`src/rtl/lns_addsub_pipe.sv`:
```
// lns_addsub_pipe: three-stage pipelined LNS add/subtract unit.
// Each word is {sign, log}. The log is a LOG_W-bit two's-complement log2 magnitude
// with FRAC_W fractional bits. The most negative log (MINL) encodes zero.
// The pipeline stalls globally: every stage advances only when the output
// register is empty or being drained.
//
// Optional feature: define LNS_SAT_CNT_EN to add a 16-bit saturating count of
// transferred results that overflowed (port sat_cnt).
//
// Ports
//   clk, rst_n          clock (rising edge), asynchronous active-low reset
//   in_valid/in_ready   operand handshake; in_op 0 = x+y, 1 = x-y
//   in_x, in_y          operands {sign, log}
//   out_valid/out_ready result handshake
//   out_z               result {sign, log}
//   out_ovf             result clamped to MAXL
//   out_zero            result is the canonical zero
//   sat_cnt             (LNS_SAT_CNT_EN only) saturating overflow count

// lns_phi: Gaussian-log correction term, combinational.
//   i_sub = 0 : sb(-d) = log2(1 + 2^-d)
//   i_sub = 1 : db(-d) = log2(1 - 2^-d), d > 0
// Piecewise-linear interpolation over Q16 tables at integer d. Segment [0,1)
// of db is sampled every 1/8 because of its pole at 0.
// Valid for 4 <= FRAC_W <= 15.
module lns_phi #(
  parameter int unsigned LOG_W  = 11,
  parameter int unsigned FRAC_W = 5
) (
  input  logic                    i_sub,
  input  logic [LOG_W:0]          i_d,
  output logic signed [LOG_W:0]   o_phi
);

  localparam int unsigned W = LOG_W + 1;

  // log2(1 + 2^-k) in Q16
  function automatic int sb_q16(input int k);
    case (k)
      0:  sb_q16 = 65536;
      1:  sb_q16 = 38336;
      2:  sb_q16 = 21098;
      3:  sb_q16 = 11136;
      4:  sb_q16 = 5732;
      5:  sb_q16 = 2909;
      6:  sb_q16 = 1466;
      7:  sb_q16 = 736;
      8:  sb_q16 = 369;
      9:  sb_q16 = 184;
      10: sb_q16 = 92;
      11: sb_q16 = 46;
      12: sb_q16 = 23;
      13: sb_q16 = 12;
      14: sb_q16 = 6;
      15: sb_q16 = 3;
      default: sb_q16 = 0;
    endcase
  endfunction

  // log2(1 - 2^-k) in Q16, k >= 1
  function automatic int db_q16(input int k);
    case (k)
      1:  db_q16 = -65536;
      2:  db_q16 = -27200;
      3:  db_q16 = -12625;
      4:  db_q16 = -6102;
      5:  db_q16 = -3002;
      6:  db_q16 = -1489;
      7:  db_q16 = -742;
      8:  db_q16 = -370;
      9:  db_q16 = -185;
      10: db_q16 = -92;
      11: db_q16 = -46;
      12: db_q16 = -23;
      13: db_q16 = -12;
      14: db_q16 = -6;
      15: db_q16 = -3;
      default: db_q16 = 0;
    endcase
  endfunction

  // log2(1 - 2^-(j/8)) in Q16; j = 0 is a finite stand-in for the pole
  function automatic int db0_q16(input int j);
    case (j)
      0: db0_q16 = -393216;
      1: db0_q16 = -235327;
      2: db0_q16 = -173801;
      3: db0_q16 = -139410;
      4: db0_q16 = -116100;
      5: db0_q16 = -98832;
      6: db0_q16 = -85367;
      7: db0_q16 = -74506;
      default: db0_q16 = -65536;
    endcase
  endfunction

  function automatic logic [LOG_W:0] phi_f(input logic sub, input logic [LOG_W:0] d);
    int k, f, j, rem, bits, a, b, v, q;
    k = int'(d) >> FRAC_W;
    f = int'(d) & ((1 << FRAC_W) - 1);
    if (k >= 16) begin
      phi_f = '0;
    end else begin
      if (sub && (k == 0)) begin
        j    = f >> (FRAC_W - 3);
        rem  = f & ((1 << (FRAC_W - 3)) - 1);
        bits = int'(FRAC_W) - 3;
        a    = db0_q16(j);
        b    = db0_q16(j + 1);
      end else begin
        rem  = f;
        bits = int'(FRAC_W);
        a    = sub ? db_q16(k)     : sb_q16(k);
        b    = sub ? db_q16(k + 1) : sb_q16(k + 1);
      end
      v = a + (((b - a) * rem) >>> bits);
      // Round Q16 to FRAC_W fractional bits
      q = (v + (1 << (15 - FRAC_W))) >>> (16 - FRAC_W);
      phi_f = W'(q);
    end
  endfunction

  assign o_phi = phi_f(i_sub, i_d);

endmodule

module lns_addsub_pipe #(
  parameter int unsigned LOG_W  = 11,
  parameter int unsigned FRAC_W = 5
) (
  input  logic             clk,
  input  logic             rst_n,
  input  logic             in_valid,
  output logic             in_ready,
  input  logic             in_op,
  input  logic [LOG_W:0]   in_x,
  input  logic [LOG_W:0]   in_y,
  output logic             out_valid,
  input  logic             out_ready,
  output logic [LOG_W:0]   out_z,
  output logic             out_ovf,
  output logic             out_zero
`ifdef LNS_SAT_CNT_EN
  ,
  output logic [15:0]      sat_cnt
`endif
);

  localparam logic [LOG_W-1:0]        MAXL  = {1'b0, {(LOG_W-1){1'b1}}};
  localparam logic [LOG_W-1:0]        MINL  = {1'b1, {(LOG_W-1){1'b0}}};
  localparam logic [LOG_W:0]          ZERO  = {1'b0, MINL};
  localparam logic signed [LOG_W:0]   R_MAX = {1'b0, MAXL};
  localparam logic signed [LOG_W:0]   R_MIN = {1'b1, MINL};

  // Global advance: the whole pipe moves when the output slot is free or draining
  logic w_adv;
  logic r3_v;
  assign w_adv    = ~r3_v | out_ready;
  assign in_ready = w_adv;

  // Stage 1 combinational: operand classification and ordering
  logic                    w_xs, w_ys, w_eff_sub, w_x_big, w_zx, w_zy, w_cancel;
  logic [LOG_W-1:0]        w_xl, w_yl;
  logic signed [LOG_W:0]   w_xe, w_ye;
  logic [LOG_W:0]          w_d;

  assign w_xs      = in_x[LOG_W];
  assign w_xl      = in_x[LOG_W-1:0];
  assign w_ys      = in_y[LOG_W] ^ in_op;
  assign w_yl      = in_y[LOG_W-1:0];
  assign w_eff_sub = w_xs ^ w_ys;
  assign w_x_big   = $signed(w_xl) >= $signed(w_yl);
  assign w_xe      = {w_xl[LOG_W-1], w_xl};
  assign w_ye      = {w_yl[LOG_W-1], w_yl};
  assign w_d       = w_x_big ? (w_xe - w_ye) : (w_ye - w_xe);
  assign w_zx      = (w_xl == MINL);
  assign w_zy      = (w_yl == MINL);
  assign w_cancel  = (w_xl == w_yl) & w_eff_sub & ~w_zx & ~w_zy;

  logic                    r1_v, r1_sub, r1_sign, r1_zx, r1_zy, r1_cancel;
  logic [LOG_W-1:0]        r1_log;
  logic [LOG_W:0]          r1_d;

  // Stage 2 combinational: correction term
  logic signed [LOG_W:0]   w_phi;

  lns_phi #(.LOG_W(LOG_W), .FRAC_W(FRAC_W)) u_phi (
    .i_sub (r1_sub),
    .i_d   (r1_d),
    .o_phi (w_phi)
  );

  logic                    r2_v, r2_sign, r2_zx, r2_zy, r2_cancel;
  logic [LOG_W-1:0]        r2_log;
  logic signed [LOG_W:0]   r2_phi;

  // Stage 3 combinational: sum and result classification.
  // A zero operand has the minimum log, so the "larger" operand is always the
  // non-zero one when exactly one input is zero.
  logic signed [LOG_W:0]   w_r;
  logic [LOG_W:0]          w_z;
  logic                    w_ovf, w_zero;

  assign w_r = {r2_log[LOG_W-1], r2_log} + r2_phi;

  always_comb begin
    w_z    = {r2_sign, w_r[LOG_W-1:0]};
    w_ovf  = 1'b0;
    w_zero = 1'b0;
    if (r2_zx & r2_zy) begin
      w_z    = ZERO;
      w_zero = 1'b1;
    end else if (r2_zx | r2_zy) begin
      w_z    = {r2_sign, r2_log};
    end else if (r2_cancel) begin
      w_z    = ZERO;
      w_zero = 1'b1;
    end else if (w_r > R_MAX) begin
      w_z    = {r2_sign, MAXL};
      w_ovf  = 1'b1;
    end else if (w_r <= R_MIN) begin
      w_z    = ZERO;
      w_zero = 1'b1;
    end
  end

  logic [LOG_W:0]          r3_z;
  logic                    r3_ovf, r3_zero;

  // Pipeline registers
  always_ff @(posedge clk or negedge rst_n) begin
    if (!rst_n) begin
      r1_v      <= 1'b0;
      r1_sub    <= 1'b0;
      r1_sign   <= 1'b0;
      r1_log    <= '0;
      r1_d      <= '0;
      r1_zx     <= 1'b0;
      r1_zy     <= 1'b0;
      r1_cancel <= 1'b0;
      r2_v      <= 1'b0;
      r2_sign   <= 1'b0;
      r2_log    <= '0;
      r2_phi    <= '0;
      r2_zx     <= 1'b0;
      r2_zy     <= 1'b0;
      r2_cancel <= 1'b0;
      r3_v      <= 1'b0;
      r3_z      <= ZERO;
      r3_ovf    <= 1'b0;
      r3_zero   <= 1'b0;
    end else if (w_adv) begin
      r1_v      <= in_valid;
      r1_sub    <= w_eff_sub;
      r1_sign   <= w_x_big ? w_xs : w_ys;
      r1_log    <= w_x_big ? w_xl : w_yl;
      r1_d      <= w_d;
      r1_zx     <= w_zx;
      r1_zy     <= w_zy;
      r1_cancel <= w_cancel;
      r2_v      <= r1_v;
      r2_sign   <= r1_sign;
      r2_log    <= r1_log;
      r2_phi    <= w_phi;
      r2_zx     <= r1_zx;
      r2_zy     <= r1_zy;
      r2_cancel <= r1_cancel;
      r3_v      <= r2_v;
      r3_z      <= w_z;
      r3_ovf    <= w_ovf;
      r3_zero   <= w_zero;
    end
  end

  assign out_valid = r3_v;
  assign out_z     = r3_z;
  assign out_ovf   = r3_ovf;
  assign out_zero  = r3_zero;

`ifdef LNS_SAT_CNT_EN
  // Sticky-at-max count of overflowed results actually handed downstream
  logic [15:0] r_sat_cnt;

  always_ff @(posedge clk or negedge rst_n) begin
    if (!rst_n) begin
      r_sat_cnt <= '0;
    end else if (r3_v & out_ready & r3_ovf & (r_sat_cnt != 16'hFFFF)) begin
      r_sat_cnt <= r_sat_cnt + 16'd1;
    end
  end

  assign sat_cnt = r_sat_cnt;
`endif

endmodule

```
`config.mk`:
```
export PLATFORM = asap7
export DESIGN_NAME = lns_addsub_pipe
export DESIGN_NICKNAME = d
export VERILOG_FILES = /design/src/rtl/lns_addsub_pipe.sv
export SDC_FILE = /design/constraint.sdc
export NUM_CORES = 1
export LEC_CHECK = 0
export BUFFER_PORTS_ARGS = -buffer_cell BUFx2_ASAP7_75t_R
export CAP_MARGIN = 5
export CORE_MARGIN = 2
export CORE_UTILIZATION = 35
export CORNER = WC
export DETAILED_ROUTE_END_ITERATION = 8
export PLACE_DENSITY = 0.5
export SYNTH_ARGS = -nofsm -noshare
export SYNTH_HDL_FRONTEND = slang
export SYNTH_HIERARCHICAL = 1
export SYNTH_MINIMUM_KEEP_SIZE = 0
export SYNTH_SLANG_ARGS = --single-unit
export TNS_END_PERCENT = 100
```
`constraint.sdc`:
```
# times in ps, capacitances in fF
create_clock -name clk -period 2550 [get_ports clk]
set_clock_uncertainty 15 [all_clocks]
set_input_delay 510 -clock clk [delete_from_list [all_inputs] [get_ports clk]]
set_output_delay 510 -clock clk [all_outputs]
set_load 2 [all_outputs]
```
`asap7_excerpts/config.mk`:
```
# Some lines of asap7/config.mk
# The design's config.mk overrides what is set with ?=.
export DONT_USE_CELLS          = *x1p*_ASAP7* *xp*_ASAP7*
export DONT_USE_CELLS          += SDF* ICG*
export IO_PLACER_H             ?= M4
export IO_PLACER_V             ?= M5
export PLACE_DENSITY ?= 0.60
export MIN_ROUTING_LAYER       ?= M2
export MIN_CLK_ROUTING_LAYER   ?= M4
export MAX_ROUTING_LAYER       ?= M7
```
`asap7_excerpts/tech.lef`:
```
# Some lines of asap7/lef/asap7_tech_1x_201209.lef
LAYER M2
  TYPE ROUTING ;
  DIRECTION HORIZONTAL ;
  WIDTH 0.018 ;
  PITCH 0.045 0.036 ;
END M2
LAYER M3
  TYPE ROUTING ;
  DIRECTION VERTICAL ;
  PITCH 0.036 ;
  WIDTH 0.018 ;
END M3
LAYER M4
  TYPE ROUTING ;
  DIRECTION HORIZONTAL ;
  PITCH 0.048 ;
  WIDTH 0.024 ;
END M4
LAYER M5
  TYPE ROUTING ;
  DIRECTION VERTICAL ;
  PITCH 0.048 ;
  WIDTH 0.024 ;
END M5
LAYER M6
  TYPE ROUTING ;
  DIRECTION HORIZONTAL ;
  PITCH 0.064 ;
  WIDTH 0.032 ;
END M6
LAYER M7
  TYPE ROUTING ;
  DIRECTION VERTICAL ;
  PITCH 0.064 ;
  WIDTH 0.032 ;
  TYPE ROUTING ;
  DIRECTION VERTICAL ;
END M7
# Some lines of asap7/lef/asap7sc7p5t_28_R_1x_220121a.lef
SITE asap7sc7p5t
  CLASS CORE ;
  SIZE 0.054 BY 0.270 ;
END asap7sc7p5t
```
`asap7_excerpts/setRC.tcl`:
```
# Some lines of asap7/setRC.tcl
# Resistance in kohm and capacitance in fF, per um of wire. Final timing uses extracted values instead.
set_layer_rc -layer M2 -resistance 4.62311E-02 -capacitance 1.84542E-01
set_layer_rc -layer M3 -resistance 3.63251E-02 -capacitance 1.53955E-01
set_layer_rc -layer M4 -resistance 2.03083E-02 -capacitance 1.89434E-01
set_layer_rc -layer M5 -resistance 1.93005E-02 -capacitance 1.71593E-01
set_layer_rc -layer M6 -resistance 1.18619E-02 -capacitance 1.76146E-01
set_layer_rc -layer M7 -resistance 1.25311E-02 -capacitance 1.47030E-01
set_wire_rc -signal -resistance 3.23151E-02 -capacitance 1.73323E-01
set_wire_rc -clock -resistance 5.13971E-02 -capacitance 1.44549E-01
```
`asap7_excerpts/cells.lib`:
```
/* An excerpt, not the whole library; the values are those that the flow read. It holds, for a
   selection of cell families, the type with the most total area after synthesis (run 1). It also
   covers part of the worst setup path after synthesis (run 1). Delay tables are given for some arcs
   of that path. Of an arc's conditions, only those that set its delay on the path are kept. The
   other tables are samples, cut to their first index points. Units and nominal conditions, the same
   in each file, are given once. Other cells, attributes and tables are omitted. */
/* asap7/lib/NLDM/asap7sc7p5t_AO_RVT_SS_nldm_211120.lib.gz */
library (asap7sc7p5t_AO_RVT_SS_nldm_211120) {
  delay_model : table_lookup;
  capacitive_load_unit (1,ff);
  leakage_power_unit : "1pW";
  time_unit : "1ps";
  voltage_unit : "1V";
  input_threshold_pct_fall : 50;
  input_threshold_pct_rise : 50;
  nom_temperature : 100;
  nom_voltage : 0.63;
  output_threshold_pct_fall : 50;
  output_threshold_pct_rise : 50;
  slew_lower_threshold_pct_fall : 10;
  slew_lower_threshold_pct_rise : 10;
  slew_upper_threshold_pct_fall : 90;
  slew_upper_threshold_pct_rise : 90;
  operating_conditions (PVT_0P63V_100C) {
    process : 1;
    temperature : 100;
    voltage : 0.63;
  }
  lu_table_template (delay_template_7x7_x1) {
    variable_1 : input_net_transition;
    variable_2 : total_output_net_capacitance;
  }
  cell (AO221x1_ASAP7_75t_R) {
    area : 0.1458;
    pin (Y) {
      direction : output;
      function : "(A1 * A2) + (B1 * B2) + (C)";
      timing () {
        related_pin : "A1";
        timing_sense : positive_unate;
        timing_type : combinational;
        when : "(A2 * B1 * !B2 * !C)";
        cell_fall (delay_template_7x7_x1) {
          index_1 ("5, 10, 20, 40, 80, 160, 320");
          index_2 ("0.72, 1.44, 2.88, 5.76, 11.52, 23.04, 46.08");
          values ( \
            "43.8162, 49.3071, 58.324, 73.8078, 102.435, 158.369, 269.809", \
            "45.0779, 50.5956, 59.5997, 75.0951, 103.714, 159.654, 271.094", \
            "47.1257, 52.6314, 61.6461, 77.1456, 105.769, 161.717, 273.154", \
            "50.811, 56.2564, 65.2759, 80.7764, 109.399, 165.354, 276.787", \
            "56.6467, 62.3162, 71.5462, 87.1488, 115.839, 171.767, 283.217", \
            "64.4962, 70.4711, 80.1167, 96.1829, 125.242, 181.413, 292.782", \
            "74.0873, 80.7401, 90.9556, 107.638, 137.192, 193.499, 305.312" \
          );
        }
      }
    }
    pin (A1) {
      direction : input;
      capacitance : 0.437155;
    }
    pin (A2) {
      direction : input;
      capacitance : 0.404668;
    }
    pin (B1) {
      direction : input;
      capacitance : 0.483656;
    }
    pin (B2) {
      direction : input;
      capacitance : 0.451061;
    }
    pin (C) {
      direction : input;
      capacitance : 0.447895;
    }
  }
}
/* asap7/lib/NLDM/asap7sc7p5t_SEQ_RVT_SS_nldm_220123.lib */
library (asap7sc7p5t_SEQ_RVT_SS_nldm_220123) {
  power_lut_template (passive_power_template_7x1) {
    variable_1 : input_transition_time;
  }
  cell (DFFASRHQNx1_ASAP7_75t_R) {
    area : 0.37908;
    leakage_power () {
      value : 4004.39;
    }
    pin (QN) {
      direction : output;
      function : "IQN";
    }
    pin (CLK) {
      direction : input;
      capacitance : 0.433982;
      internal_power () {
        when : "(!D * !RESETN * !SETN * !QN)";
        rise_power (passive_power_template_7x1) {
          index_1 ("5, 10, 20");
          values ( \
            "0.212268, 0.210696, 0.208206" \
          );
        }
      }
    }
    pin (D) {
      direction : input;
      capacitance : 0.527811;
    }
    pin (RESETN) {
      direction : input;
      capacitance : 0.704025;
    }
    pin (SETN) {
      direction : input;
      capacitance : 1.02641;
    }
    ff (IQN,IQNN) {
      clear : "!SETN";
      clocked_on : "CLK";
      next_state : "!D";
      preset : "!RESETN";
    }
  }
}
/* asap7/lib/NLDM/asap7sc7p5t_SIMPLE_RVT_SS_nldm_211120.lib.gz */
library (asap7sc7p5t_SIMPLE_RVT_SS_nldm_211120) {
  lu_table_template (delay_template_7x7_x1) {
    variable_1 : input_net_transition;
    variable_2 : total_output_net_capacitance;
  }
  cell (AND2x2_ASAP7_75t_R) {
    area : 0.08748;
    leakage_power () {
      value : 2258.46;
    }
    pin (Y) {
      direction : output;
      function : "(A * B)";
      timing () {
        related_pin : "A";
        timing_sense : positive_unate;
        timing_type : combinational;
        cell_fall (delay_template_7x7_x1) {
          index_1 ("5, 10, 20, 40, 80, 160, 320");
          index_2 ("1.44, 2.88, 5.76, 11.52, 23.04, 46.08, 92.16");
          values ( \
            "29.7527, 34.4868, 42.5076, 57.0719, 85.2622, 141.189, 252.828", \
            "31.3607, 36.1011, 44.1189, 58.6922, 86.8876, 142.822, 254.451", \
            "34.9035, 39.6551, 47.6741, 62.2518, 90.4581, 146.419, 258.05", \
            "42.3114, 47.0452, 55.0957, 69.66, 97.8873, 153.835, 265.47", \
            "54.4402, 59.4088, 67.629, 82.23, 110.448, 166.352, 277.993", \
            "70.7507, 76.2048, 84.874, 99.809, 128.063, 183.918, 295.538", \
            "92.7815, 98.9218, 108.398, 123.932, 152.463, 208.434, 320.044" \
          );
        }
      }
    }
    pin (A) {
      direction : input;
      capacitance : 0.447496;
    }
    pin (B) {
      direction : input;
      capacitance : 0.490388;
    }
  }
  cell (FAx1_ASAP7_75t_R) {
    area : 0.20412;
    leakage_power () {
      value : 2874.07;
    }
    pin (CON) {
      direction : output;
      function : "(!A * !B) + (!A * !CI) + (!B * !CI)";
    }
    pin (SN) {
      direction : output;
      function : "(A * B * !CI) + (A * !B * CI) + (!A * B * CI) + (!A * !B * !CI)";
    }
    pin (A) {
      direction : input;
      capacitance : 1.68142;
    }
    pin (B) {
      direction : input;
      capacitance : 1.83977;
    }
    pin (CI) {
      direction : input;
      capacitance : 1.3961;
    }
  }
  cell (NAND2x1_ASAP7_75t_R) {
    area : 0.08748;
    leakage_power () {
      value : 1019.9;
    }
    pin (Y) {
      direction : output;
      function : "(!A) + (!B)";
    }
    pin (A) {
      direction : input;
      capacitance : 0.924899;
    }
    pin (B) {
      direction : input;
      capacitance : 0.924444;
    }
  }
  cell (XNOR2x1_ASAP7_75t_R) {
    area : 0.17496;
    pin (Y) {
      direction : output;
      function : "(A * B) + (!A * !B)";
      timing () {
        related_pin : "B";
        timing_sense : positive_unate;
        timing_type : combinational;
        when : "A";
        cell_fall (delay_template_7x7_x1) {
          index_1 ("5, 10, 20, 40, 80, 160, 320");
          index_2 ("0.72, 1.44, 2.88, 5.76, 11.52, 23.04, 46.08");
          values ( \
            "25.6039, 29.362, 36.19, 49.0991, 74.3817, 124.665, 224.967", \
            "27.3878, 31.1442, 37.9753, 50.8912, 76.1855, 126.468, 226.774", \
            "31.0089, 34.7693, 41.5887, 54.5123, 79.8157, 130.099, 230.442", \
            "37.6758, 41.4012, 48.2223, 61.1759, 86.5101, 136.838, 237.168", \
            "47.159, 50.9787, 57.9874, 70.9443, 96.3094, 146.604, 246.973", \
            "59.9418, 64.0794, 71.2267, 84.2843, 109.679, 159.972, 260.304", \
            "75.9462, 80.4552, 88.0452, 101.299, 126.526, 176.738, 277.185" \
          );
        }
      }
    }
    pin (A) {
      direction : input;
      capacitance : 1.3931;
    }
    pin (B) {
      direction : input;
      capacitance : 1.40192;
    }
  }
  cell (XNOR2x2_ASAP7_75t_R) {
    area : 0.16038;
    leakage_power () {
      value : 3279.96;
    }
    pin (Y) {
      direction : output;
      function : "(A * B) + (!A * !B)";
    }
    pin (A) {
      direction : input;
      capacitance : 0.902191;
    }
    pin (B) {
      direction : input;
      capacitance : 0.858791;
    }
  }
}
```
* Word-level counts from Yosys, hierarchy flattened
Memories as Yosys holds them, arrays and structs flattened.
Index checks and enable logic that the tools add are counted.
** Storage, ports and cells
- Memories kept :: 6
- Bits in registers :: 72
- Logic and storage cells :: 91
- Bits in read-only memories :: 1872
- Input bits :: 29
** Memories
- (name not given) :: words 16, bits a word 32, rd ports 1, clocked after memory_dff 0, wr ports 0, RTL line 62 : case (k)
- (name not given) :: words 16, bits a word 32, rd ports 1, clocked after memory_dff 0, wr ports 0, RTL line 62
- (name not given) :: words 16, bits a word 17, rd ports 1, clocked after memory_dff 0, wr ports 0, RTL line 39 : case (k)
- (name not given) :: words 16, bits a word 17, rd ports 1, clocked after memory_dff 0, wr ports 0, RTL line 39
- (name not given) :: words 8, bits a word 19, rd ports 1, clocked after memory_dff 0, wr ports 0, RTL line 84 : case (j)
- (name not given) :: words 8, bits a word 19, rd ports 1, clocked after memory_dff 0, wr ports 0, RTL line 84
** Operators by class
- Eq/ne operators :: 3
- Bitwise gates (word level) :: 11
- Order comparisons :: 4
- Multiply operators :: 1
- Shifts and indexed selects :: 1
- $add $sub $neg :: 8
- Reductions and logical operators :: 5
- Multiplexer cells :: 33
** Operator list (number)
- 32-bit 2-to-1 mux :: 13
- 12-bit 2-to-1 mux :: 7
- 28-bit logical NOT :: 2
- 32-bit logical NOT :: 1
- 32-bit by 32-bit multiplier with 32-bit output :: 1
- 32-bit by 32-bit >>> shifter with 23-bit output :: 1
- 32-bit subtractor :: 1
- 29-bit logical NOT :: 1
- 11-bit by 11-bit subtractor with 12-bit output :: 2
- 23-bit by 12-bit adder with 23-bit output (second input constant) :: 1
- 23-bit adder :: 1
- 11-bit equality test (second input constant) :: 2
- 12-bit adder :: 1
- 12-bit by 11-bit > comparator with 1-bit output (second input constant) :: 1
- 12-bit by 11-bit <= comparator with 1-bit output (second input constant) :: 1
- 11-bit equality test :: 1
- 11-bit greater-or-equal comparator :: 1
- 11-bit 2-to-1 mux :: 1
- 1-bit 2-to-1 mux :: 10
- 7-bit by 1-bit adder with 8-bit output (second input constant) :: 1
- 7-bit by 5-bit greater-or-equal comparator with 1-bit output (second input constant) :: 1
- 5-bit 2-to-1 mux :: 1
- 3-bit by 1-bit adder with 4-bit output (second input constant) :: 1
- 1-bit AND :: 4
- other kinds (5) :: 9

* Longest topological paths before layout
Gate-level depths: netlist (run 1).
- Depth in word-level cells :: 12
- Depth in mapped cells :: 46
- Depth with buffers taken out :: 40

* Cells and area by module
Netlist (run 1), hierarchy kept.
** Modules (own cells, without submodules)
- lns_phi :: times used 1, cells an instance 1090, area an instance 118.390 um2
- lns_addsub_pipe :: times used 1, cells an instance 531, area an instance 73.235 um2

* Least setup slack after synthesis (run 1)
Ideal clock, no wire load.
- Path kind :: flip-flop to flip-flop
- Start :: reg r1_d[5]
- End :: reg r2_phi[6]
- Stages on the path, launching flop included :: 47
- Period minus slack after synthesis :: 2090.4 ps
- Path buffers :: 6
- Data arrival time :: 2063.4 ps
- Setup time :: 12.0 ps
- Setup slack :: 459.6 ps
- Cells stage by stage :: DFFASRHQNx1 INVx1 BUFx3 BUFx2 BUFx2 BUFx2 AND2x2 AO211x2 AO221x1 AND2x2 INVx1 FAx1 MAJx2 AO21x1 MAJx2 NAND2x1 AND3x1 NOR2x1 [11 not listed] XOR2x2 AND2x2 AO21x1 OR3x1 AND3x1 AO21x1 OA211x2 BUFx6f XNOR2x1 XNOR2x1 OA31x2 MAJx2 AO21x1 AO222x2 OR3x1 OA211x2 BUFx6f AO21x1
** Between the ends
- Longest elaborated chain between the ends :: 12
- Elaborated cells between the ends (all ways) :: 29
- Classes of those cells :: 4 x add/sub; 1 x mul; 1 x order compare; 1 x shift; 15 x mux; 3 x reduce/logical; 4 x memory
** RTL lines
- start: declaration :: RTL line 182 : logic [LOG_W:0] r1_d;
- start signal: assignment :: RTL line 257 : r1_d <= w_d;
- 7-bit by 1-bit adder with 8-bit output :: RTL line 114 : b = sub ? db_q16(k + 1) : sb_q16(k + 1);
- memory read 16 x 17 bit, or another cell as far along
- 32-bit 2-to-1 mux (on tied branches) :: RTL line 39, 62
- 32-bit 2-to-1 mux :: RTL line 114
- 32-bit 2-to-1 mux :: RTL line 104 : if (sub && (k == 0)) begin
- 32-bit 2-to-1 mux :: RTL line 101 : if (k >= 16) begin
- 32-bit subtractor :: RTL line 116 : v = a + (((b - a) * rem) >>> bits);
- 32-bit by 32-bit multiplier with 32-bit output :: RTL line 116
- 32-bit by 32-bit >>> shifter with 23-bit output :: RTL line 116
- 23-bit adder :: RTL line 116
- 23-bit by 12-bit adder with 23-bit output :: RTL line 118 : q = (v + (1 << (15 - FRAC_W))) >>> (16 - FRAC_W);
- 12-bit 2-to-1 mux * :: RTL line 101
- net w_phi[6] :: RTL line 185 : logic signed [LOG_W:0] w_phi;
- end signal: assignment :: RTL line 264 : r2_phi <= w_phi;
- end: declaration :: RTL line 195 : logic signed [LOG_W:0] r2_phi;
Mark *: on every way through the listed nets, which the timed path passes. The rest lies on a longest branch. The select of a mux whose other input is x is not followed.
A chain may end at the register's enable or synchronous reset.

* Final worst setup path (run 1)
- Start :: reg r1_d[8]
- End :: reg r2_phi[11]
** Between the ends
- Longest elaborated chain between the ends :: 12
- Elaborated cells between the ends (all ways) :: 29
- Classes of those cells :: 4 x add/sub; 1 x mul; 1 x order compare; 1 x shift; 15 x mux; 3 x reduce/logical; 4 x memory
** RTL lines (RTL line)
- 7-bit by 1-bit adder with 8-bit output :: 114
- memory read 16 x 17 bit, or another cell as far along
- 32-bit 2-to-1 mux (on tied branches) :: 39, 62
- 32-bit 2-to-1 mux :: 114
- 32-bit 2-to-1 mux :: 104
- 32-bit 2-to-1 mux :: 101
- 32-bit subtractor :: 116
- 32-bit by 32-bit multiplier with 32-bit output :: 116
- 32-bit by 32-bit >>> shifter with 23-bit output :: 116
- 23-bit adder :: 116
- 23-bit by 12-bit adder with 23-bit output :: 118
- 12-bit 2-to-1 mux * :: 101
Mark *: on every way between the ends. The rest lies on a longest branch, timed or not. The select of a mux whose other input is x is not followed.

* The excerpt's cells in the synthesized netlist (run 1)
** Cells by type
- DFFASRHQNx1 :: number 71, area of all instances 26.915 um2
- XNOR2x2 :: number 89, area of all instances 14.274 um2
- AND2x2 :: number 155, area of all instances 13.559 um2
- NAND2x1 :: number 143, area of all instances 12.510 um2
- FAx1 :: number 52, area of all instances 10.614 um2
- AO221x1 :: number 15, area of all instances 2.187 um2
- XNOR2x1 :: number 4, area of all instances 0.700 um2
- other types (41) :: number 1092, area of all instances 110.866 um2
- all cells :: number 1621, area of all instances 191.625 um2

* Cell delays on the worst setup path before layout (run 1)
Ideal clock, no wire load.
** Launch
- Path kind :: flip-flop to flip-flop
- Clock arrival at the launching flip-flop :: 0.0 ps
** Arc by arc
- DFFASRHQNx1 :: arc CLK->QN, edges rise->rise, input slew 0.0 ps, fanout 1, load 0.58 fF, cell delay 72.0 ps
- INVx1 :: arc A->Y, edges rise->fall, input slew 27.7 ps, fanout 2, load 1.02 fF, cell delay 17.0 ps
- BUFx3 :: arc A->Y, edges fall->fall, input slew 17.4 ps, fanout 8, load 5.34 fF, cell delay 37.4 ps
- BUFx2 :: arc A->Y, edges fall->fall, input slew 25.1 ps, fanout 10, load 6.13 fF, cell delay 48.2 ps
- BUFx2 :: arc A->Y, edges fall->fall, input slew 37.4 ps, fanout 10, load 6.14 fF, cell delay 52.5 ps
- BUFx2 :: arc A->Y, edges fall->fall, input slew 37.5 ps, fanout 10, load 5.34 fF, cell delay 50.5 ps
- AND2x2 :: arc B->Y, edges fall->fall, input slew 33.7 ps, fanout 2, load 1.29 fF, cell delay 38.2 ps
- AO211x2 :: arc B->Y, edges fall->fall, input slew 15.1 ps, fanout 1, load 0.44 fF, cell delay 34.6 ps
- AO221x1 :: arc A1->Y, edges fall->fall, input slew 12.0 ps, fanout 2, load 1.28 fF, cell delay 49.8 ps
- AND2x2 :: arc A->Y, edges fall->fall, input slew 25.5 ps, fanout 3, load 1.70 fF, cell delay 37.8 ps
- INVx1 :: arc A->Y, edges fall->rise, input slew 16.8 ps, fanout 1, load 1.84 fF, cell delay 21.5 ps
- FAx1 :: arc B->CON, edges rise->fall, input slew 30.8 ps, fanout 5, load 2.37 fF, cell delay 45.7 ps
- [23 not listed]
- OA211x2 :: arc C->Y, edges fall->fall, input slew 12.3 ps, fanout 1, load 1.12 fF, cell delay 56.3 ps
- BUFx6f :: arc A->Y, edges fall->fall, input slew 22.9 ps, fanout 5, load 5.15 fF, cell delay 32.5 ps
- XNOR2x1 :: arc B->Y, edges fall->fall, input slew 16.1 ps, fanout 3, load 3.18 fF, cell delay 41.5 ps
- XNOR2x1 :: arc A->Y, edges fall->fall, input slew 40.5 ps, fanout 2, load 1.33 fF, cell delay 40.3 ps
- OA31x2 :: arc A1->Y, edges fall->fall, input slew 26.9 ps, fanout 1, load 0.88 fF, cell delay 39.6 ps
- MAJx2 :: arc C->Y, edges fall->fall, input slew 17.8 ps, fanout 3, load 1.40 fF, cell delay 44.8 ps
- AO21x1 :: arc A1->Y, edges fall->fall, input slew 19.3 ps, fanout 1, load 0.50 fF, cell delay 32.4 ps
- AO222x2 :: arc B1->Y, edges fall->fall, input slew 13.3 ps, fanout 4, load 3.49 fF, cell delay 74.2 ps
- OR3x1 :: arc B->Y, edges fall->fall, input slew 36.2 ps, fanout 5, load 3.23 fF, cell delay 65.5 ps
- OA211x2 :: arc A1->Y, edges fall->fall, input slew 45.1 ps, fanout 1, load 1.12 fF, cell delay 56.7 ps
- BUFx6f :: arc A->Y, edges fall->fall, input slew 22.9 ps, fanout 1, load 0.51 fF, cell delay 27.0 ps
- AO21x1 :: arc A1->Y, edges fall->fall, input slew 8.5 ps, fanout 1, load 0.52 fF, cell delay 29.3 ps
** At the end point
- Data arrival time :: 2063.4 ps
- Required time :: 2523.0 ps
- Setup slack :: 459.6 ps

==> flow_summary.toml, run 1 <==
[run_status]
status = "finished clean"

[sta]
finalSetupViolCount = 0
tightest_slew_ps = 259
relSlewSlack_pct = 19.0
hold_viol_final = 0
final_max_slew_viol_count = 0
timing.fmax_mhz = 449
rsz0062_at_grt = "false"
setup_tns_ps = 0
fin_crit_ps = 2227
post-route-period-util_pct = 87.3

[critical_path]
r2r_end = "r2_phi[11]"
required_ps = 2582
cp-start-kind = "register"
worstRegToRegCells = 41
critPathKind = "reg2reg"
crit_path_top_delay_cell = "BUFx2"
critPathCaptureType = "register"
r2r_start = "r1_d[8]"
crit_start = "r1_d[8]"
arrival_ps = 2259
crit_top_cell = "AO21x1"
cp_max_fo = 24
crit_path_end = "r2_phi[11]"
r2r_setup_slack_ps = 323
max_stage_delay_ps = 118

[clocking]
htree_levels = 3
clk_pin_slew_ps = 25
root_buffer = "BUFx8"
cts_buffer_depth = 2
insertion_delay_ps = 77
cts_hold_buf = 0
clock-sinks = 71
cts_made_buffers = 9
cts_tree = "done"
ctsResizeCount = 0
cts_post_setup_buffers_inserted = 0

[routing]
viasPerCell = 7.81
drt-initial-drc-count = 230
post_drt_wl_per_cell_um = 2.50
ant_nets = 0
drt_pass1_iterations = 4
via_count = 14400
wirelength_um = 4600
drc = 0

[final_layout]
drive_above_1_share_pct = 40.7
final_core_util_pct = 36.7
finalNetCount = 1744
final_common_cell = "AND2x2"
antenna_cells = 0
layout_common_cells = "AND2x2, NAND2x1, INVx1"
area_delta_synth_final_pct = 3.63

[min_path]
hold_class = "reg2reg"

[global_routing]
grt_pass1_wl_um = 7150
use_m3_pct = 15.1
grt_busiest_layer = "M2"
grt_overflow_total = 0
m4_usage_pct = 1.04
grt_pass1_vias = 12900
grt_usage_pct = 7.18
grt_max_degree = 52
grt_util_m2_pct = 17.5

[floorplanning]
dieWidth_um = 27.4
io_pins = 45
initial_utilization_pct = 35.4
dieArea_um2 = 751
fp-row-count = 86
core_area_um2 = 542
fp.dieH_um = 27.4

[logic_synthesis]
yosys_warnings = 33
synth.cell_area_um2 = 192
async_flop_share_pct = 100
synth_top_area_cell = "DFFASRHQNx1"
synthFlopType = "DFFASRHQNx1"
yosys-top-cells-area = "DFFASRHQNx1, XNOR2x2, AND2x2"
seq_area_frac_synth_pct = 14.0
ys_types = 48
synth.top_cell.area_share_pct = 14.0
ys_seq_elements = 71
synth.avg_cell_area_um2 = 0.118
synth_cells = 1621

[place]
place_congestion = 0.586
port_buffers = 44
dpl.hpwl_um = 3690

[flow_run]
maxCapViolCount = 0
==> flip-flops by register name, summed over array words and instances (netlist names), 11 cells and up <==
register,cells
r1_log,11
r2_log,11
out_z,12
r1_d,11
r2_phi,12
==> worst max-delay path, delay by kind of cell (launching register included) <==
| family | cells | cell delay [ps] |
|---|---|---|
| flops | 1 | 96 |
| buf+inv | 4 | 252 |
| xor+xnor | 5 | 320 |
| compound gates | 12 | 537 |
| fa+ha+maj | 6 | 393 |
| simple gates | 14 | 567 |
==> layer usage <==
layer	share of wire [%]	routed length (µm)
M2	43	1960
M3	50	2320
M4	5.5	251
M5	1.4	66
M6	0	0
M7	0	0
==> Yosys cell counts (6+ instances only) <==
cell type    number
OA22x2            9
XOR2x2           56
OA21x2           70
OR3x1            53
NOR2x1           68
BUFx2            94
AND3x1           59
INVx1           146
OAI21x1          39
OA31x2           16
OAI22x1          12
NAND2x1         143
AOI221x1          6
AOI21x1          39
AO32x1           12
BUFx6f            8
AO221x1          15
NOR3x1            7
AO31x2           10
AND2x2          155
FAx1             52
AO211x2          14
OR4x1            19
OR2x2            67
AO21x1          120
XNOR2x2          89
AND4x1           21
OA211x2          48
OR5x1             8
DFFASRHQNx1      71
MAJx2            49
AOI211x1          8
==> worst min path at each step <==
stage	start	to	slack (ps)	cells past startpoint
floorplan	r2_v	out_valid	62	1
global placement	r2_v	out_valid	64	1
detailed placement	r2_v	out_valid	66	1
CTS	r1_zx	r2_zx	63	1
global route	r1_zx	r2_zx	65	1
finish	r1_zx	r2_zx	63	1
==> logic make-up after synthesis <==
kind of cell	after synthesis	synth area share, %
buffers and inverters	252	7.72
adders and majority gates	101	8.89
and+or+nand+nor	610	28.8
DFF	71	14.0
other	2	0.0457
AOI/OAI and AO/OA	435	27.9
xor gates and xnor gates	150	12.6
==> area by class of cell <==
cell class | instances | area, µm²
Tie cell | 75 | 3.28
Clock inverter | 5 | 0.496
Multi-Input combinational cell | 1296 | 150
Inverter | 146 | 6.49
Tap cell | 172 | 5.02
Sequential cell | 71 | 26.9
Timing Repair Buffer | 64 | 4.69
Fill cell | 2724 | 343
Clock buffer | 11 | 1.85
==> metrics by stage <==
stage | setup WS (ps) | instance area [µm²] | cells | hold slack, ps
after floorplan | 460 | 195 | 1694 | 62.1
after detailed placement | 329 | 196 | 1824 | 65.7
after CTS | 327 | 199 | 1840 | 63.5
after global placement | 353 | 196 | 1824 | 63.7
final | 323 | 199 | 1840 | 63.3
after global routing | 246 | 199 | 1840 | 65.3
Power of run 1 is left out: the tool's default activity adds up to more than one toggle a clock period on the data nets, which glitch-free logic cannot reach.
==> run 2, diff against run 1 <==
--- a/config.mk
+++ b/config.mk
@@ -14,7 +14,5 @@
 export PLACE_DENSITY = 0.5
 export SYNTH_ARGS = -nofsm -noshare
 export SYNTH_HDL_FRONTEND = slang
-export SYNTH_HIERARCHICAL = 1
-export SYNTH_MINIMUM_KEEP_SIZE = 0
 export SYNTH_SLANG_ARGS = --single-unit
 export TNS_END_PERCENT = 100
==> run 2 against run 1 <==
- clock-buffer cell count rose by 3
- via count fell by 8.6%
- worst setup slack improved by 12 ps
- sequential share of layout area rose by 0.43 points
- final area fell by 7.2%
- first-iteration DRC count rose by 49%
- die area fell by 6.6%
- largest cell class unchanged
==> flow_summary.toml, run 2 <==
[logic_synthesis]
async_flop_share_pct = 100
yosys_warnings = 1
synth_most_common_cell = "INVx1"
synth.avg_cell_area_um2 = 0.120
synthFlopType = "DFFASRHQNx1"
synth_cells = 1479
synth_top_area_cell = "DFFASRHQNx1"
yosys-top-cells-count = "INVx1, AO21x1, NOR2x1, AND2x2, XNOR2x2"
seq_area_frac_synth_pct = 14.6
ys_seq_elements = 68
ys_types = 54
yosys-top-cells-area = "DFFASRHQNx1, XNOR2x2, FAx1"
synth.cell_area_um2 = 177
synth.top_cell.area_share_pct = 14.6

[place]
place_congestion = 0.564
port_buffers = 44
placed_cell_area_um2 = 182
pre_cts_ws_ps = 334
dpl.hpwl_um = 3320

[clocking]
htree_levels = 3
cts_post_setup_buffers_inserted = 0
cts_hold_buf = 0
insertion_delay_ps = 77
ctsResizeCount = 0
clock-sinks = 68
cts_made_buffers = 9
cts_tree = "done"
root_buffer = "BUFx8"
cts_buffer_depth = 2
clk_pin_slew_ps = 23

[floorplanning]
core_area_um2 = 496
io_pins = 45
dieArea_um2 = 701
dieWidth_um = 26.5
initial_utilization_pct = 35.6
fp-row-count = 82
fp.dieH_um = 26.5

[sta]
rsz0062_at_grt = "false"
hold_viol_final = 0
finalWorstSetupSlack_ps = 335
tightest_slew_ps = 237
final_max_slew_viol_count = 0
timing.fmax_mhz = 451
finalSetupViolCount = 0
relSlewSlack_pct = 25.8
fin_crit_ps = 2215
post-route-period-util_pct = 86.9
setup_tns_ps = 0

[global_routing]
grt_pass1_vias = 11800
grt_max_degree = 51
grt_overflow_total = 0
grt_pass1_wl_um = 6520
grt_usage_pct = 7.05

[min_path]
min-delay-start = "r1_zy"
hold_path_end = "r2_zy"
min_delay_path_depth = 1
hold_class = "reg2reg"

[critical_path]
arrival_ps = 2248
crit_path_top_delay_cell = "FAx1"
cp-start-kind = "register"
crit_start = "r1_d[5]"
worstRegToRegCells = 35
required_ps = 2583
cp_max_fo = 44
critPathKind = "reg2reg"
r2r_setup_slack_ps = 335
max_stage_delay_ps = 177
crit_top_cell = "FAx1"
r2r_end = "r2_phi[5]"
critPathCaptureType = "register"
r2r_start = "r1_d[5]"

[final_layout]
area_delta_synth_final_pct = 4.31
drive_above_1_share_pct = 39.1
multi_input_area_um2 = 138
finalInstanceArea_um2 = 184
largest_register_ffs = 12
layout_common_cells = "INVx1, AO21x1, NOR2x1"
antenna_cells = 0
finalNetCount = 1615
regArea_um2 = 25.8
final_common_cell = "INVx1"
num-fill-cells = 2580

[routing]
drc = 0
drt-initial-drc-count = 342
drt_pass1_iterations = 6
ant_nets = 0
post_drt_wl_per_cell_um = 2.46
wirelength_um = 4180
viasPerCell = 7.72
via_count = 13100

[run_status]
status = "finished clean"

[flow_run]
maxCapViolCount = 0
run 2: worst max-delay path by stage:
stage,to,cells after the start
CTS,r2_phi[5],35
finish,r2_phi[5],35
detailed placement,r2_phi[5],35
global placement,r2_phi[5],33
floorplan,r2_phi[5],36
global route,r2_phi[5],35
run 2: cell type report:
cell class              count  area share, %
multi-input cells        1188           74.7
tie cells                  68           1.61
well taps                 164           2.59
repair buffers             57           2.31
inverters                 141           3.42
clock inverters             2         0.0870
flip-flops and latches     68           14.0
clock buffers              14           1.27
run 2: critical path, delay by kind of cell, from the launching register on:
kind                       cells  cell delay, ps
buffers and inverters          3             238
AOI/OAI and AO/OA             12             453
xor gates and xnor gates       5             269
adders and majority gates      4             481
and+or+nand+nor               11             638
DFF                            1              81
run 2: metrics by stage:
stage	hold slack, ps	util, %	cells
after floorplan	62.1	-	1546
after global placement	64.7	36.7	1686
after detailed placement	66.4	36.7	1686
after CTS	63.9	37.2	1702
after global routing	65.4	37.2	1702
final	62.1	37.2	1702
run 2: logic make-up after synthesis:
group	after synthesis	share of synthesized area [%]
AND/OR/NAND/NOR	533	27.6
adder cells (fa/ha/maj)	110	10.4
AO/OA/AOI/OAI	395	26.3
flip-flops	68	14.6
other	1	0.0247
XOR/XNOR	150	13.7
buffers and inverters	222	7.43
run 2: per-layer routing:
metal | vias up | GRT usage, % | routed length (µm)
M1 | 4978 | - | -
M2 | 7624 | 18.3 | 1870
M3 | 492 | 14.0 | 2030
M4 | 45 | 1.12 | 247
M5 | 0 | 0.589 | 32
M6 | 0 | 0 | 0
M7 | - | 0 | 0
Power of run 2 is left out for the same reason.
==> run 3, diff against run 2 <==
--- a/config.mk
+++ b/config.mk
@@ -10,6 +10,7 @@
 export CORE_MARGIN = 2
 export CORE_UTILIZATION = 35
 export CORNER = WC
+export CTS_BUF_LIST = BUFx16f_ASAP7_75t_R
 export DETAILED_ROUTE_END_ITERATION = 8
 export PLACE_DENSITY = 0.5
 export SYNTH_ARGS = -nofsm -noshare
==> run 3 against run 2 <==
- clock-buffer cell count is 5 lower
- non-clock buffer count stayed put
- final cell count stayed put
- worst setup slack worse by 0.71 ps
- critical path type unchanged
==> flow_summary.toml, run 3 (synthesis gave the netlist of run 2 again) <==
[clocking]
cts_tree = "done"
clk_pin_slew_ps = 16
htree_levels = 3
insertion_delay_ps = 66
cts_buffer_depth = 2
cts_made_buffers = 9
root_buffer = "BUFx16f"
cts_hold_buf = 0
cts_post_setup_buffers_inserted = 0
ctsResizeCount = 0
clock-sinks = 68

[final_layout]
finalNetCount = 1615
num-fill-cells = 2583
finalInstanceArea_um2 = 185
antenna_cells = 0
drive_above_1_share_pct = 38.9
layout_common_cells = "INVx1, AO21x1, NOR2x1"
final_common_cell = "INVx1"
area_delta_synth_final_pct = 4.78
final_core_util_pct = 37.3
largest_register_ffs = 12

[critical_path]
arrival_ps = 2234
cp-start-kind = "register"
required_ps = 2568
critPathKind = "reg2reg"
crit_path_top_delay_cell = "FAx1"
max_stage_delay_ps = 177
crit_top_cell = "FAx1"
cp_max_fo = 44
critPathCaptureType = "register"

[sta]
fin_crit_ps = 2216
final_max_slew_viol_count = 0
relSlewSlack_pct = 24.6
post-route-period-util_pct = 86.9
hold_viol_final = 0
rsz0062_at_grt = "false"
finalSetupViolCount = 0
setup_tns_ps = 0
tightest_slew_ps = 241
timing.fmax_mhz = 451

[routing]
m2Wirelength_um = 1850
wirelength_um = 4180
via_count = 13200
route.m3.wl_um = 2030
drt_pass1_iterations = 6
top_layer = "M5"
post_drt_wl_per_cell_um = 2.45
drt-initial-drc-count = 354
ant_nets = 0
drc = 0
m4_wirelength_um = 265
viasPerCell = 7.73

[global_routing]
grt_pass1_wl_um = 6520
grt_overflow_total = 0
grt_usage_pct = 7.05
grt_max_degree = 51
grt_pass1_vias = 11800

[floorplanning]
dieWidth_um = 26.5
dieArea_um2 = 701
core_area_um2 = 496
initial_utilization_pct = 35.6
fp-row-count = 82
fp.dieH_um = 26.5
io_pins = 45

[place]
placed_cell_area_um2 = 182
dpl.hpwl_um = 3320
port_buffers = 44
place_congestion = 0.564

[run_status]
status = "finished clean"

[flow_run]
maxCapViolCount = 0

[min_path]
hold_class = "reg2reg"
==> run 3: path summary, 6_finish.rpt <==
path                       cells after the start     from  slack, ps        end
hold reg to reg                                1    r1_zy         62      r2_zy
min in group asynchronous                      1    rst_n        464  out_valid
max in group asynchronous                      2    rst_n       1820  out_z[10]
hold / removal                                 1    r1_zy         62      r2_zy
setup / recovery                              35  r1_d[5]        334  r2_phi[5]
setup reg to reg                              35  r1_d[5]        334  r2_phi[5]
==> run 3: layout make-up <==
class	instances	area, µm²	share of cell area [%]
Tap cell	164	4.78	2.58
Sequential cell	68	25.8	13.9
Clock buffer	9	2.89	1.56
Inverter	141	6.30	3.40
Tie cell	68	2.97	1.61
Multi-Input combinational cell	1188	138	74.4
Timing Repair Buffer	57	4.26	2.30
Clock inverter	7	0.423	0.228
==> run 3: worst max-delay path, delay by kind of cell, from the launching register on <==
kind | cells | cell delay, ps
compound gates | 12 | 452
flops | 1 | 78
simple gates | 11 | 636
buf+inv | 3 | 240
xor+xnor | 5 | 269
fa+ha+maj | 4 | 481
==> run 3: layer usage <==
layer / GRT usage (%) / vias to the layer above
M1: - / 4977
M6: 0 / 0
M4: 1.12 / 46
M7: 0 / -
M2: 18.3 / 7600
M3: 14.0 / 539
M5: 0.606 / 0
==> run 3: stage by stage <==
stage / cells / worst slack (ps) / hold slack (ps)
final: 1702 / 334 / 61.6
after global routing: 1702 / 236 / 64.6
after CTS: 1702 / 329 / 64.5
after detailed placement: 1686 / 334 / 66.4
after global placement: 1686 / 366 / 64.7
after floorplan: 1546 / 657 / 62.1
Power of run 3 is left out for the same reason.
